## config.mk

```make
export PLATFORM = asap7
export DESIGN_NAME = aux_input_conditioner
export DESIGN_NICKNAME = d
export VERILOG_FILES = /design/src/rtl/aux_input_conditioner_pkg.sv /design/src/rtl/aux_input_conditioner_debounce_bit.sv /design/src/rtl/aux_input_conditioner.sv
export SDC_FILE = /design/constraint.sdc
export NUM_CORES = 1
export LEC_CHECK = 0
export ABC_CLOCK_PERIOD_IN_PS = 670
export BUFFER_PORTS_ARGS = -buffer_cell BUFx2_ASAP7_75t_R
export CAP_MARGIN = 30
export CORE_MARGIN = 1
export CORE_UTILIZATION = 55
export CORNER = WC
export CTS_CLUSTER_SIZE = 25
export DETAILED_ROUTE_END_ITERATION = 10
export PLACE_DENSITY = 0.76
export RECOVER_POWER = 25
export SLEW_MARGIN = 20
export SYNTH_ARGS = -nofsm -noshare
export SYNTH_HDL_FRONTEND = slang
export SYNTH_SLANG_ARGS = --single-unit
```

## constraint.sdc

```tcl
# times in ps, capacitances in fF
create_clock -name clk -period 670 [get_ports clk]
set_clock_uncertainty 10 [all_clocks]
set_input_delay 100.5 -clock clk [delete_from_list [all_inputs] [get_ports clk]]
set_output_delay 100.5 -clock clk [all_outputs]
set_load 5 [all_outputs]
```

## src/rtl/aux_input_conditioner_pkg.sv

```systemverilog
// Shared constants, helpers and resume FSM encoding for the aux input conditioner.
// Optional feature macro: AUX_INPUT_AUTOREPEAT_EN (adds the REPEAT state).
package aux_input_conditioner_pkg;

  localparam int unsigned CLK_HZ  = 100_000_000;
  localparam int unsigned CLK_KHZ = CLK_HZ / 1000;

  function automatic int unsigned ms_to_cycles(input int unsigned ms);
    return ms * CLK_KHZ;
  endfunction

  // Counter width able to hold 0..n-1.
  function automatic int unsigned cnt_width(input int unsigned n);
    return (n < 2) ? 1 : $clog2(n);
  endfunction

  localparam int unsigned DEBOUNCE_CNT_DEF  = ms_to_cycles(2);
  localparam int unsigned REPEAT_DELAY_DEF  = ms_to_cycles(500);
  localparam int unsigned REPEAT_PERIOD_DEF = ms_to_cycles(100);

  typedef enum logic [1:0] {
    ST_IDLE   = 2'd0,
`ifdef AUX_INPUT_AUTOREPEAT_EN
    ST_HELD   = 2'd1,
    ST_REPEAT = 2'd2
`else
    ST_HELD   = 2'd1
`endif
  } resume_state_e;

endpackage

```

## src/rtl/aux_input_conditioner_debounce_bit.sv

```systemverilog
// Single-channel conditioner: two-flop synchronizer, stability counter and
// accepted (stable) level. 'update' is high on the edge that loads a new level.
module aux_debounce_bit
  import aux_input_conditioner_pkg::*;
#(
  parameter int unsigned DebounceCnt = DEBOUNCE_CNT_DEF
) (
  input  logic clk,
  input  logic rst,
  input  logic raw,
  output logic level,
  output logic update
);

  localparam int unsigned          CntW   = cnt_width(DebounceCnt);
  localparam logic [CntW-1:0]      CntMax = CntW'(DebounceCnt - 1);

  logic            meta;
  logic            sync;
  logic            stable;
  logic [CntW-1:0] cnt;

  assign update = (sync != stable) && (cnt == CntMax);
  assign level  = stable;

  // Synchronize raw input, count consecutive disagreeing cycles, accept new level at the limit.
  always_ff @(posedge clk) begin
    if (rst) begin
      meta   <= 1'b0;
      sync   <= 1'b0;
      stable <= 1'b0;
      cnt    <= '0;
    end else begin
      meta <= raw;
      sync <= meta;
      if (update) begin
        stable <= sync;
        cnt    <= '0;
      end else if (sync != stable) begin
        cnt <= cnt + 1'b1;
      end else begin
        cnt <= '0;
      end
    end
  end

endmodule

```

## src/rtl/aux_input_conditioner.sv

```systemverilog
// Debounces the slide switches and the resume push-button, flags switch
// updates and turns accepted button presses into single-cycle resume pulses.
// Optional feature macro: AUX_INPUT_AUTOREPEAT_EN (auto-repeat while held).
module aux_input_conditioner
  import aux_input_conditioner_pkg::*;
#(
  parameter int unsigned SwtBit       = 16,
  parameter int unsigned DebounceCnt  = DEBOUNCE_CNT_DEF,
  parameter int unsigned RepeatDelay  = REPEAT_DELAY_DEF,
  parameter int unsigned RepeatPeriod = REPEAT_PERIOD_DEF
) (
  input  logic              clk,
  input  logic              rst,
  input  logic [SwtBit-1:0] swt_raw,
  input  logic              resume_raw,
  output logic [SwtBit-1:0] swt,
  output logic              swt_changed,
  output logic              resume_lvl,
  output logic              resume_pulse
);

  logic [SwtBit-1:0] swt_upd;
  logic              resume_upd;
  logic              resume_upd_q;
  logic              resume_rise;
  logic              resume_fall;

  resume_state_e     state;
  resume_state_e     state_nxt;
  logic              pulse_nxt;

  aux_debounce_bit #(.DebounceCnt(DebounceCnt)) u_swt_db [SwtBit-1:0] (
    .clk    (clk),
    .rst    (rst),
    .raw    (swt_raw),
    .level  (swt),
    .update (swt_upd)
  );

  aux_debounce_bit #(.DebounceCnt(DebounceCnt)) u_resume_db (
    .clk    (clk),
    .rst    (rst),
    .raw    (resume_raw),
    .level  (resume_lvl),
    .update (resume_upd)
  );

  // Edge events on the debounced button, valid in the cycle after the level flips.
  assign resume_rise = resume_upd_q &  resume_lvl;
  assign resume_fall = resume_upd_q & ~resume_lvl;

  // Register change flags: one pulse per update edge, however many bits moved.
  always_ff @(posedge clk) begin
    if (rst) begin
      swt_changed  <= 1'b0;
      resume_upd_q <= 1'b0;
    end else begin
      swt_changed  <= |swt_upd;
      resume_upd_q <= resume_upd;
    end
  end

`ifdef AUX_INPUT_AUTOREPEAT_EN
  localparam int unsigned   RepMax = (RepeatDelay > RepeatPeriod) ? RepeatDelay : RepeatPeriod;
  localparam int unsigned   RepW   = cnt_width(RepMax);

  logic [RepW-1:0] rep_cnt;
  logic            rep_clr;

  // Hold-time counter; restarts on every state entry and every repeat pulse.
  always_ff @(posedge clk) begin
    if (rst) begin
      rep_cnt <= '0;
    end else if (rep_clr) begin
      rep_cnt <= '0;
    end else begin
      rep_cnt <= rep_cnt + 1'b1;
    end
  end
`endif

  // Resume FSM state and registered pulse.
  always_ff @(posedge clk) begin
    if (rst) begin
      state        <= ST_IDLE;
      resume_pulse <= 1'b0;
    end else begin
      state        <= state_nxt;
      resume_pulse <= pulse_nxt;
    end
  end

  // Resume FSM next-state and pulse decode.
  always_comb begin
    state_nxt = state;
    pulse_nxt = 1'b0;
`ifdef AUX_INPUT_AUTOREPEAT_EN
    rep_clr   = 1'b1;
`endif
    unique case (state)
      ST_IDLE: begin
        if (resume_rise) begin
          state_nxt = ST_HELD;
          pulse_nxt = 1'b1;
        end
      end
      ST_HELD: begin
        if (resume_fall) begin
          state_nxt = ST_IDLE;
`ifdef AUX_INPUT_AUTOREPEAT_EN
        end else if (rep_cnt == RepW'(RepeatDelay - 1)) begin
          state_nxt = ST_REPEAT;
          pulse_nxt = 1'b1;
        end else begin
          rep_clr = 1'b0;
`endif
        end
      end
`ifdef AUX_INPUT_AUTOREPEAT_EN
      ST_REPEAT: begin
        if (resume_fall) begin
          state_nxt = ST_IDLE;
        end else if (rep_cnt == RepW'(RepeatPeriod - 1)) begin
          pulse_nxt = 1'b1;
        end else begin
          rep_clr = 1'b0;
        end
      end
`endif
      default: state_nxt = ST_IDLE;
    endcase
  end

endmodule

```

==> qor.csv, run 1 <==
metric,value,unit
status,"finished, violations left",
violations,slew limit,
end_kind,flip-flop,
io_pins,38,
synthToLayoutAreaGrowth,7.33,%
period_needed,587,ps
synth.avg_cell_area,0.138,um^2
synthCells,1582,
post_cts_resized,0,
antenna_left,0,
placed_area,222,um^2
vias,13000,
grt_pass1_wl,5180,um
crit_type,flip-flop to flip-flop,
die_w,21.9,um
gp_congestion,0.540,
drt-initial-drc-count,274,
setup-tns-final,0,ps
drc_errors,0,
drive_above_1_share,26.5,%
synth_top_cell_by_area,DFFHQNx1,
p_leak,2960,nW
cts_tree,done,
path_max_fanout,6,
power_density,3940,nW/um^2
r2r_end,u_swt_db[4].cnt[17]$_SDFF_PP0_,
fin_util,60.0,%
rsz0062_at_grt,false,
ys_top_cells_by_count,"DFFHQNx1 (361), AND3x1 (238), NAND2x1 (185)",
finalCritPeriodShare,87.6,%
grt_max_degree,33,
whs_path_depth,4,
maxSlewViolCount,25,
grt-ovfl-total,0,
setup_viol,0,
cp_data_required_time,786,ps
die_h,21.9,um
crit_cells,6,
ys_ff_latch,361,
synthTopCellsByArea,"DFFHQNx1 (48%), AND3x1 (9.5%), NAND2x1 (7.4%), XOR2x2 (4.2%), AND2x2 (4.0%)",
peakVddDrop,1.36,mV
tightest_slew,321,ps
cp_cell_sequence,OR5x1 > OR5x1 > OR4x1 > OR5x1 > XOR2x2 > AND2x2,
finalHoldViolCount,0,
synth_top_area_share,48.1,%
initial_core_util,55.9,%
grt_pass1_vias,12300,
ys.flop_type,DFFHQNx1,
syn-cell-area,219,um^2
dp_hpwl,2060,um
cts-buffers-inserted,43,
hold_end,u_swt_db[7].meta$_SDFF_PP0_,
antenna_cells,0,
cts_root_buffer,BUFx4,
drt-pass1-iter-count,4,
cts_num_sinks,361,
stdcell_area,235,um^2
cp.arrival,703,ps
postCtsSetupRepairBufs,0,
fmax,1.70,GHz
max_cap_viol_count,0,
placementRows,73,
htree_levels,2,
rr_startpoint,u_swt_db[4].cnt[0]$_SDFF_PP0_,
cp-start-kind,flip-flop,
cp_top_family,simple AND/OR/NAND/NOR gates,
synthArstFlopShare,0,%
vias_per_cell,7.14,
crit_start,u_swt_db[4].cnt[0]$_SDFF_PP0_,
wirelength,3060,um
slowest_delay,103,ps
cts_max_path_buffers,3,
cts.reportedPaths.clkPinSlew,24,ps
die_area,482,um^2
reg2reg_depth,6,
fin_nets,1659,
hp-class,input port to flip-flop,
postCtsHoldBufs,34,
synth_cell_types,22,
critPathSlowestCell,DFFHQNx1,
r2r_slack,83,ps
hold_path.startpoint,swt_raw[7],
syn-num-nets,1601,
clock_latency,146,ps
seq_area_frac_synth,48.1,%
crit_top_cell,OR5x1,
core-area,392,um^2
track_usage,7.65,%
crit_buf_inv,0,
yosysMostFrequentCell,DFFHQNx1,
yosysWarnings,1,
port_buffers,37,
max_slew_margin,-0.420,%
wl_per_cell,1.68,um
metrics by stage:
stage	setup WS (ps)	hold WS, ps	power, W	instances
2_1_floorplan	102	61.7	0.000539	1582
3_3_place_gp	88.2	61.7	0.000541	1707
3_5_place_dp	82.5	62.1	0.000541	1707
4_1_cts	84.1	17.1	0.000932	1816
5_1_grt	72.2	10.2	0.000949	1816
6_report	82.9	25.9	0.000925	1816
worst max-delay path by stage:
stage                                           endpoint  slack [ps]
after detailed placement  u_swt_db[4].cnt[17]$_SDFF_PP0_          82
final                     u_swt_db[4].cnt[17]$_SDFF_PP0_          83
after global routing      u_swt_db[3].cnt[17]$_SDFF_PP0_          72
after floorplan           u_swt_db[4].cnt[17]$_SDFF_PP0_         102
after CTS                 u_swt_db[4].cnt[17]$_SDFF_PP0_          84
after global placement    u_swt_db[4].cnt[17]$_SDFF_PP0_          88
layout by cell type (no fill, tap or decap), drive strengths merged:
cell | netlist | layout
OA21 | 5 | 5
OR4 | 43 | 43
AO21 | 4 | 4
BUF | 62 | 148
NAND2 | 185 | 185
AND4 | 31 | 31
AND2 | 101 | 101
OR5 | 38 | 38
OR3 | 100 | 100
INV | 96 | 98
XNOR2 | 28 | 28
OAI21 | 54 | 54
AND3 | 239 | 239
OA211 | 15 | 15
NOR3 | 12 | 12
XOR2 | 58 | 58
NOR2 | 49 | 49
AND5 | 16 | 16
DFFHQN | 361 | 361
OR2 | 85 | 85
worst min-delay path: cells and delay by family:
family / cells / cell delay [ps]
AND/OR/NAND/NOR: 1 / 27
buffers and inverters: 3 / 75
routing by layer:
metal / global-route usage [%] / share of wire, % / wire, um / vias to the layer above
M1: - / - / - / 5484
M2: 18.5 / 44 / 1350 / 6975
M3: 14.9 / 47 / 1440 / 429
M4: 1.66 / 5.4 / 166 / 87
M5: 2.35 / 3.3 / 102 / 0
M6: 0 / 0 / 0 / 0
M7: 0 / 0 / 0 / -
state kept, by name, summed over array words and instances (netlist names):
| register | flops |
|---|---|
| resume_pulse | 1 |
| resume_upd_q | 1 |
| state | 1 |
| swt_changed | 1 |
| u_resume_db.cnt | 18 |
| u_resume_db.level | 1 |
| u_resume_db.meta | 1 |
| u_resume_db.sync | 1 |
| u_swt_db.cnt | 288 |
| u_swt_db.level | 16 |
| u_swt_db.meta | 16 |
| u_swt_db.sync | 16 |
final cells by class:
type	count	area [um^2]
Timing Repair Buffer	75	5.51
Multi-Input combinational cell	1063	105
Fill cell	1886	157
Clock inverter	2	0.146
Sequential cell	361	105
Inverter	96	4.20
Clock buffer	73	10.6
Tap cell	146	4.26
power by group:
group          internal [W]  switching [W]
Sequential         0.000505     0.00000237
Clock              0.000228       0.000170
Combinational    0.00000798     0.00000810
Total              0.000741       0.000180
logic make-up after synthesis:
family	Yosys count	share of synthesized area (%)
compound gates	78	4.07
xor+xnor	86	6.31
buf+inv	158	3.98
flops	361	48.1
simple gates	899	37.5
(Power assumes the default switching activity.)
==> run 2, diff against run 1 <==
- CORE_MARGIN: 1 -> 0.75
==> run 2 against run 1 <==
Against the previous run:
- the run now ends clean
- global-route usage is 0.32 points higher
- combinational power hardly changed
- maximum frequency grew 0.58%
- first-iteration DRC count increased by 0.73%
- non-clock buffer count unchanged
- sequential power about the same
- critical path depth stayed put
- clock power shrank 4%
- register-to-register slack improved by 3 ps
- routed wire length shrank 2.5%
- setup slack better by 3.4 ps
==> qor.csv, run 2 (synthesis gave the netlist of run 1 again) <==
metric,value,unit
status,completed,
cts_tree,done,
end_kind,flip-flop,
antenna_cells,0,
clock_latency,145,ps
period_needed,584,ps
die_w,21.4,um
crit_type,flip-flop to flip-flop,
hold_path.startpoint,swt_raw[0],
drt-pass1-iter-count,4,
maxSlewViolCount,0,
placementRows,73,
cts-buffers-inserted,45,
setup-tns-final,0,ps
regMostFlops,u_swt_db.cnt,
grt_pass1_wl,5100,um
final_cell_mix,"DFFHQNx1 (361), AND3x1 (238), NAND2x1 (185), AND2x2 (101), OR3x1 (100)",
r2r_slack,86,ps
path_max_fanout,6,
core-area,393,um^2
grt-ovfl-total,0,
die_h,21.4,um
cts_max_path_buffers,3,
hold_end,u_swt_db[0].meta$_SDFF_PP0_,
finalHoldViolCount,0,
cts_num_sinks,361,
r2r_end,u_swt_db[4].cnt[17]$_SDFF_PP0_,
finalCritPeriodShare,87.1,%
fin_util,59.7,%
max_slew_margin,1.78,%
wirelength,2980,um
cts_root_buffer,BUFx4,
die_area,460,um^2
whs_path_depth,4,
fin_nets,1661,
power_density,3880,nW/um^2
cp_data_required_time,784,ps
layout_commonest_cell,DFFHQNx1,
rsz0062_at_grt,false,
synthToLayoutAreaGrowth,7.15,%
grt_max_degree,33,
drt-initial-drc-count,276,
p_leak,2950,nW
tightest_slew,314,ps
peakVddDrop,1.47,mV
cp-start-kind,flip-flop,
io_pins,38,
cp.arrival,698,ps
largest_reg_flops,288,
dp_hpwl,2050,um
grt_pass1_vias,12100,
setup_viol,0,
port_buffers,37,
postCtsSetupRepairBufs,0,
vias_per_cell,7.12,
antenna_left,0,
vias,12900,
initial_core_util,55.7,%
fmax,1.71,GHz
gp_congestion,0.551,
track_usage,7.97,%
wl_per_cell,1.65,um
htree_levels,2,
hp-class,input port to flip-flop,
top_regs,"u_swt_db.cnt (288), u_resume_db.cnt (18)",
reg2reg_depth,6,
rr_startpoint,u_swt_db[4].cnt[0]$_SDFF_PP0_,
cts.reportedPaths.clkPinSlew,22,ps
drc_errors,0,
max_cap_viol_count,0,
crit_start,u_swt_db[4].cnt[0]$_SDFF_PP0_,
drive_above_1_share,26.2,%
-- run 2: cell type report --
class                      instances  area [um^2]
timing repair buffer              75         5.47
clock buffer                      69         10.1
sequential                       361          105
inverter                          96         4.20
clock inverter                     1        0.321
fill                            1946          158
tap                              146         4.26
multi-input combinational       1063          105
-- run 2: power breakdown --
group          internal (W)  switching, W   total, W
combinational    0.00000795    0.00000807  0.0000179
clock              0.000217      0.000166   0.000384
sequential         0.000506    0.00000241   0.000509
-- run 2: how the worst max path moves through the flow --
stage,cells past startpoint,to
after floorplan,6,u_swt_db[4].cnt[17]$_SDFF_PP0_
after global placement,6,u_swt_db[4].cnt[17]$_SDFF_PP0_
after detailed placement,6,u_swt_db[4].cnt[17]$_SDFF_PP0_
after CTS,6,u_swt_db[4].cnt[17]$_SDFF_PP0_
after global routing,6,u_swt_db[4].cnt[17]$_SDFF_PP0_
final,6,u_swt_db[4].cnt[17]$_SDFF_PP0_
-- run 2: metal layers --
metal	vias to the layer above	wire [um]	GRT usage, %	part of all wire (%)
M7	-	0	0	0
M6	0	0	0	0
M5	0	74	1.80	2.5
M4	79	189	2.22	6.3
M3	415	1390	15.3	47
M2	6915	1330	19.8	45
M1	5482	-	-	-
-- run 2: timing repair --
| item | CTS | global route |
|---|---|---|
| setup endpoints to repair | 0 | 0 |
| endpoints found under the hold margin | 17 | 0 |
| hold buffers | 34 | 0 |
| gates resized for setup | 0 | 0 |
-- run 2: worst max-delay path: stages (launching register included) --
cell	delay, ps
DFFHQNx1	102
OR5x1	98
OR5x1	100
OR4x1	84
OR5x1	86
XOR2x2	55
AND2x2	28
-- run 2: stage by stage --
stage          total power [W]  cell area [um^2]  hold WS (ps)  setup WS, ps  cells
5_1_grt               0.000936               235          11.2          73.5   1811
6_report              0.000911               235          27.2          86.3   1811
3_3_place_gp          0.000541               222          62.1          89.3   1707
4_1_cts               0.000918               235          18.5          86.9   1811
3_5_place_dp          0.000541               222          62.8          86.3   1707
2_1_floorplan         0.000539               219          61.7           102   1582
==> run 3, diff against run 2 <==
- CELL_PAD_IN_SITES_DETAIL_PLACEMENT: not set -> 0
- CELL_PAD_IN_SITES_GLOBAL_PLACEMENT: not set -> 2
- CORE_UTILIZATION: 55 -> 43
- PLACE_DENSITY: 0.76 -> 0.83
==> run 3 against run 2 <==
Against the previous run:
- combinational power decreased by 6%
- routed wire length increased by 4.4%
- sequential power about the same
- core utilization decreased by 14 points
- setup slack got worse by 12 ps
- cell count decreased by 1.7%
- critical path depth unchanged
- largest power group unchanged
==> qor.csv, run 3 (synthesis gave the netlist of run 1 again) <==
metric,value,unit
antenna_cells,0,
ff_latch_area,105,um^2
die_area,579,um^2
finalCritPeriodShare,88.9,%
port_buffers,37,
crit_start,u_swt_db[4].cnt[0]$_SDFF_PP0_,
cp_data_required_time,763,ps
maxSlewViolCount,0,
grt_max_degree,33,
clock_latency,129,ps
vias,12500,
vias_per_cell,7.03,
grt_pass1_vias,12000,
drt-pass1-iter-count,4,
grt_pass1_wl,5270,um
fmax,1.68,GHz
final_cell_mix,"DFFHQNx1 (361), AND3x1 (238), NAND2x1 (185), AND2x2 (101), OR3x1 (100)",
cts-buffers-inserted,21,
comb_power_share,1.8,%
crit_type,flip-flop to flip-flop,
die_h,24.1,um
clkPwrFrac,42.9,%
r2r_end,u_swt_db[4].cnt[17]$_SDFF_PP0_,
placed_area,222,um^2
period_needed,596,ps
rr_startpoint,u_swt_db[4].cnt[0]$_SDFF_PP0_,
cp.arrival,689,ps
drive_above_1_share,24.0,%
post_cts_resized,0,
cts_root_buffer,BUFx8,
drc_errors,0,
finalHoldViolCount,0,
largest_reg_flops,288,
rsz0062_at_grt,false,
layout_commonest_cell,DFFHQNx1,
p_leak,2950,nW
top_usage_layer,M2,
cts_max_path_buffers,3,
antenna_left,0,
placementRows,83,
multi_input_area,105,um^2
top_regs,"u_swt_db.cnt (288), u_resume_db.cnt (18)",
m2_usage,16.3,%
n_fill_cell,2371,
holdWs,16.5,ps
status,completed,
peakVddDrop,1.55,mV
cts_tree,done,
postCtsSetupRepairBufs,0,
path_max_fanout,6,
netSwitchingFraction,19.7,%
r2r_slack,74,ps
gp_congestion,0.526,
end_kind,flip-flop,
reg2reg_depth,6,
setup_viol,0,
dp_hpwl,2130,um
fin_cells,1781,
regMostFlops,u_swt_db.cnt,
setup-tns-final,0,ps
core-area,505,um^2
cts.reportedPaths.clkPinSlew,24,ps
htree_levels,1,
p_int,0.000737,W
power_density,3960,nW/um^2
use_m4,1.25,%
hp-class,input port to flip-flop,
grt_use_m3,12.8,%
tightest_slew,315,ps
fin_nets,1621,
wl_per_cell,1.75,um
stdcell_area,233,um^2
cp-start-kind,flip-flop,
dp_cells,1728,
wirelength,3110,um
io_pins,38,
max_slew_margin,1.44,%
track_usage,6.48,%
postCtsHoldBufs,17,
switching_power,0.000181,W
drt-initial-drc-count,348,
initial_core_util,43.4,%
critPathCapture,u_swt_db[4].cnt[17]$_SDFF_PP0_,
synthToLayoutAreaGrowth,6.37,%
die_w,24.1,um
cts_num_sinks,361,
grt-ovfl-total,0,
max_cap_viol_count,0,
pwr-share-seq,55.3,%
==> run 3: cell type report <==
class,count,area share [%]
sequential,361,45.2
multi-input combinational,1063,45.1
clock buffer,32,3.86
tap,166,2.08
timing repair buffer,59,1.85
inverter,96,1.80
clock inverter,4,0.138
==> run 3: metal layers <==
layer	wire length, um	share of wire (%)
M5	75	2.4
M4	117	3.8
M2	1460	47
M6	0	0
M3	1460	47
M7	0	0
==> run 3: how the worst min path moves through the flow <==
stage / startpoint / end / depth (start not counted)
global route: swt_raw[13] / u_swt_db[13].meta$_SDFF_PP0_ / 3
global placement: u_swt_db[13].meta$_SDFF_PP0_ / u_swt_db[13].sync$_SDFF_PP0_ / 1
finish: swt_raw[13] / u_swt_db[13].meta$_SDFF_PP0_ / 3
CTS: swt_raw[13] / u_swt_db[13].meta$_SDFF_PP0_ / 3
floorplan: u_resume_db.meta$_SDFF_PP0_ / u_resume_db.sync$_SDFF_PP0_ / 1
detailed placement: u_swt_db[12].meta$_SDFF_PP0_ / u_swt_db[12].sync$_SDFF_PP0_ / 1
==> run 3: power groups by stage <==
stage	clock (W)	combinational (W)	sequential, W
detailed placement	0	0.0000159	0.000526
finish	0.000395	0.0000169	0.000509
global placement	0	0.0000159	0.000526
CTS	0.000404	0.0000172	0.000509
global route	0.000419	0.0000180	0.000508
floorplan	0	0.0000132	0.000525
==> run 3: stage by stage <==
step | utilization [%] | worst slack (ps) | total power [W]
after detailed placement | 44.1 | 80.4 | 0.000542
final | 46.1 | 74.4 | 0.000921
after CTS | 46.1 | 75.9 | 0.000930
after global placement | 44.1 | 85.8 | 0.000542
after floorplan | - | 102 | 0.000539
after global routing | 46.1 | 64.0 | 0.000945
==> run 3: worst max-delay path, cell delays in order, from the launching register on <==
cell and delay [ps]:
DFFHQNx1 104, OR5x1 101, OR5x1 102, OR4x1 84
OR5x1 87, XOR2x2 55, AND2x2 28
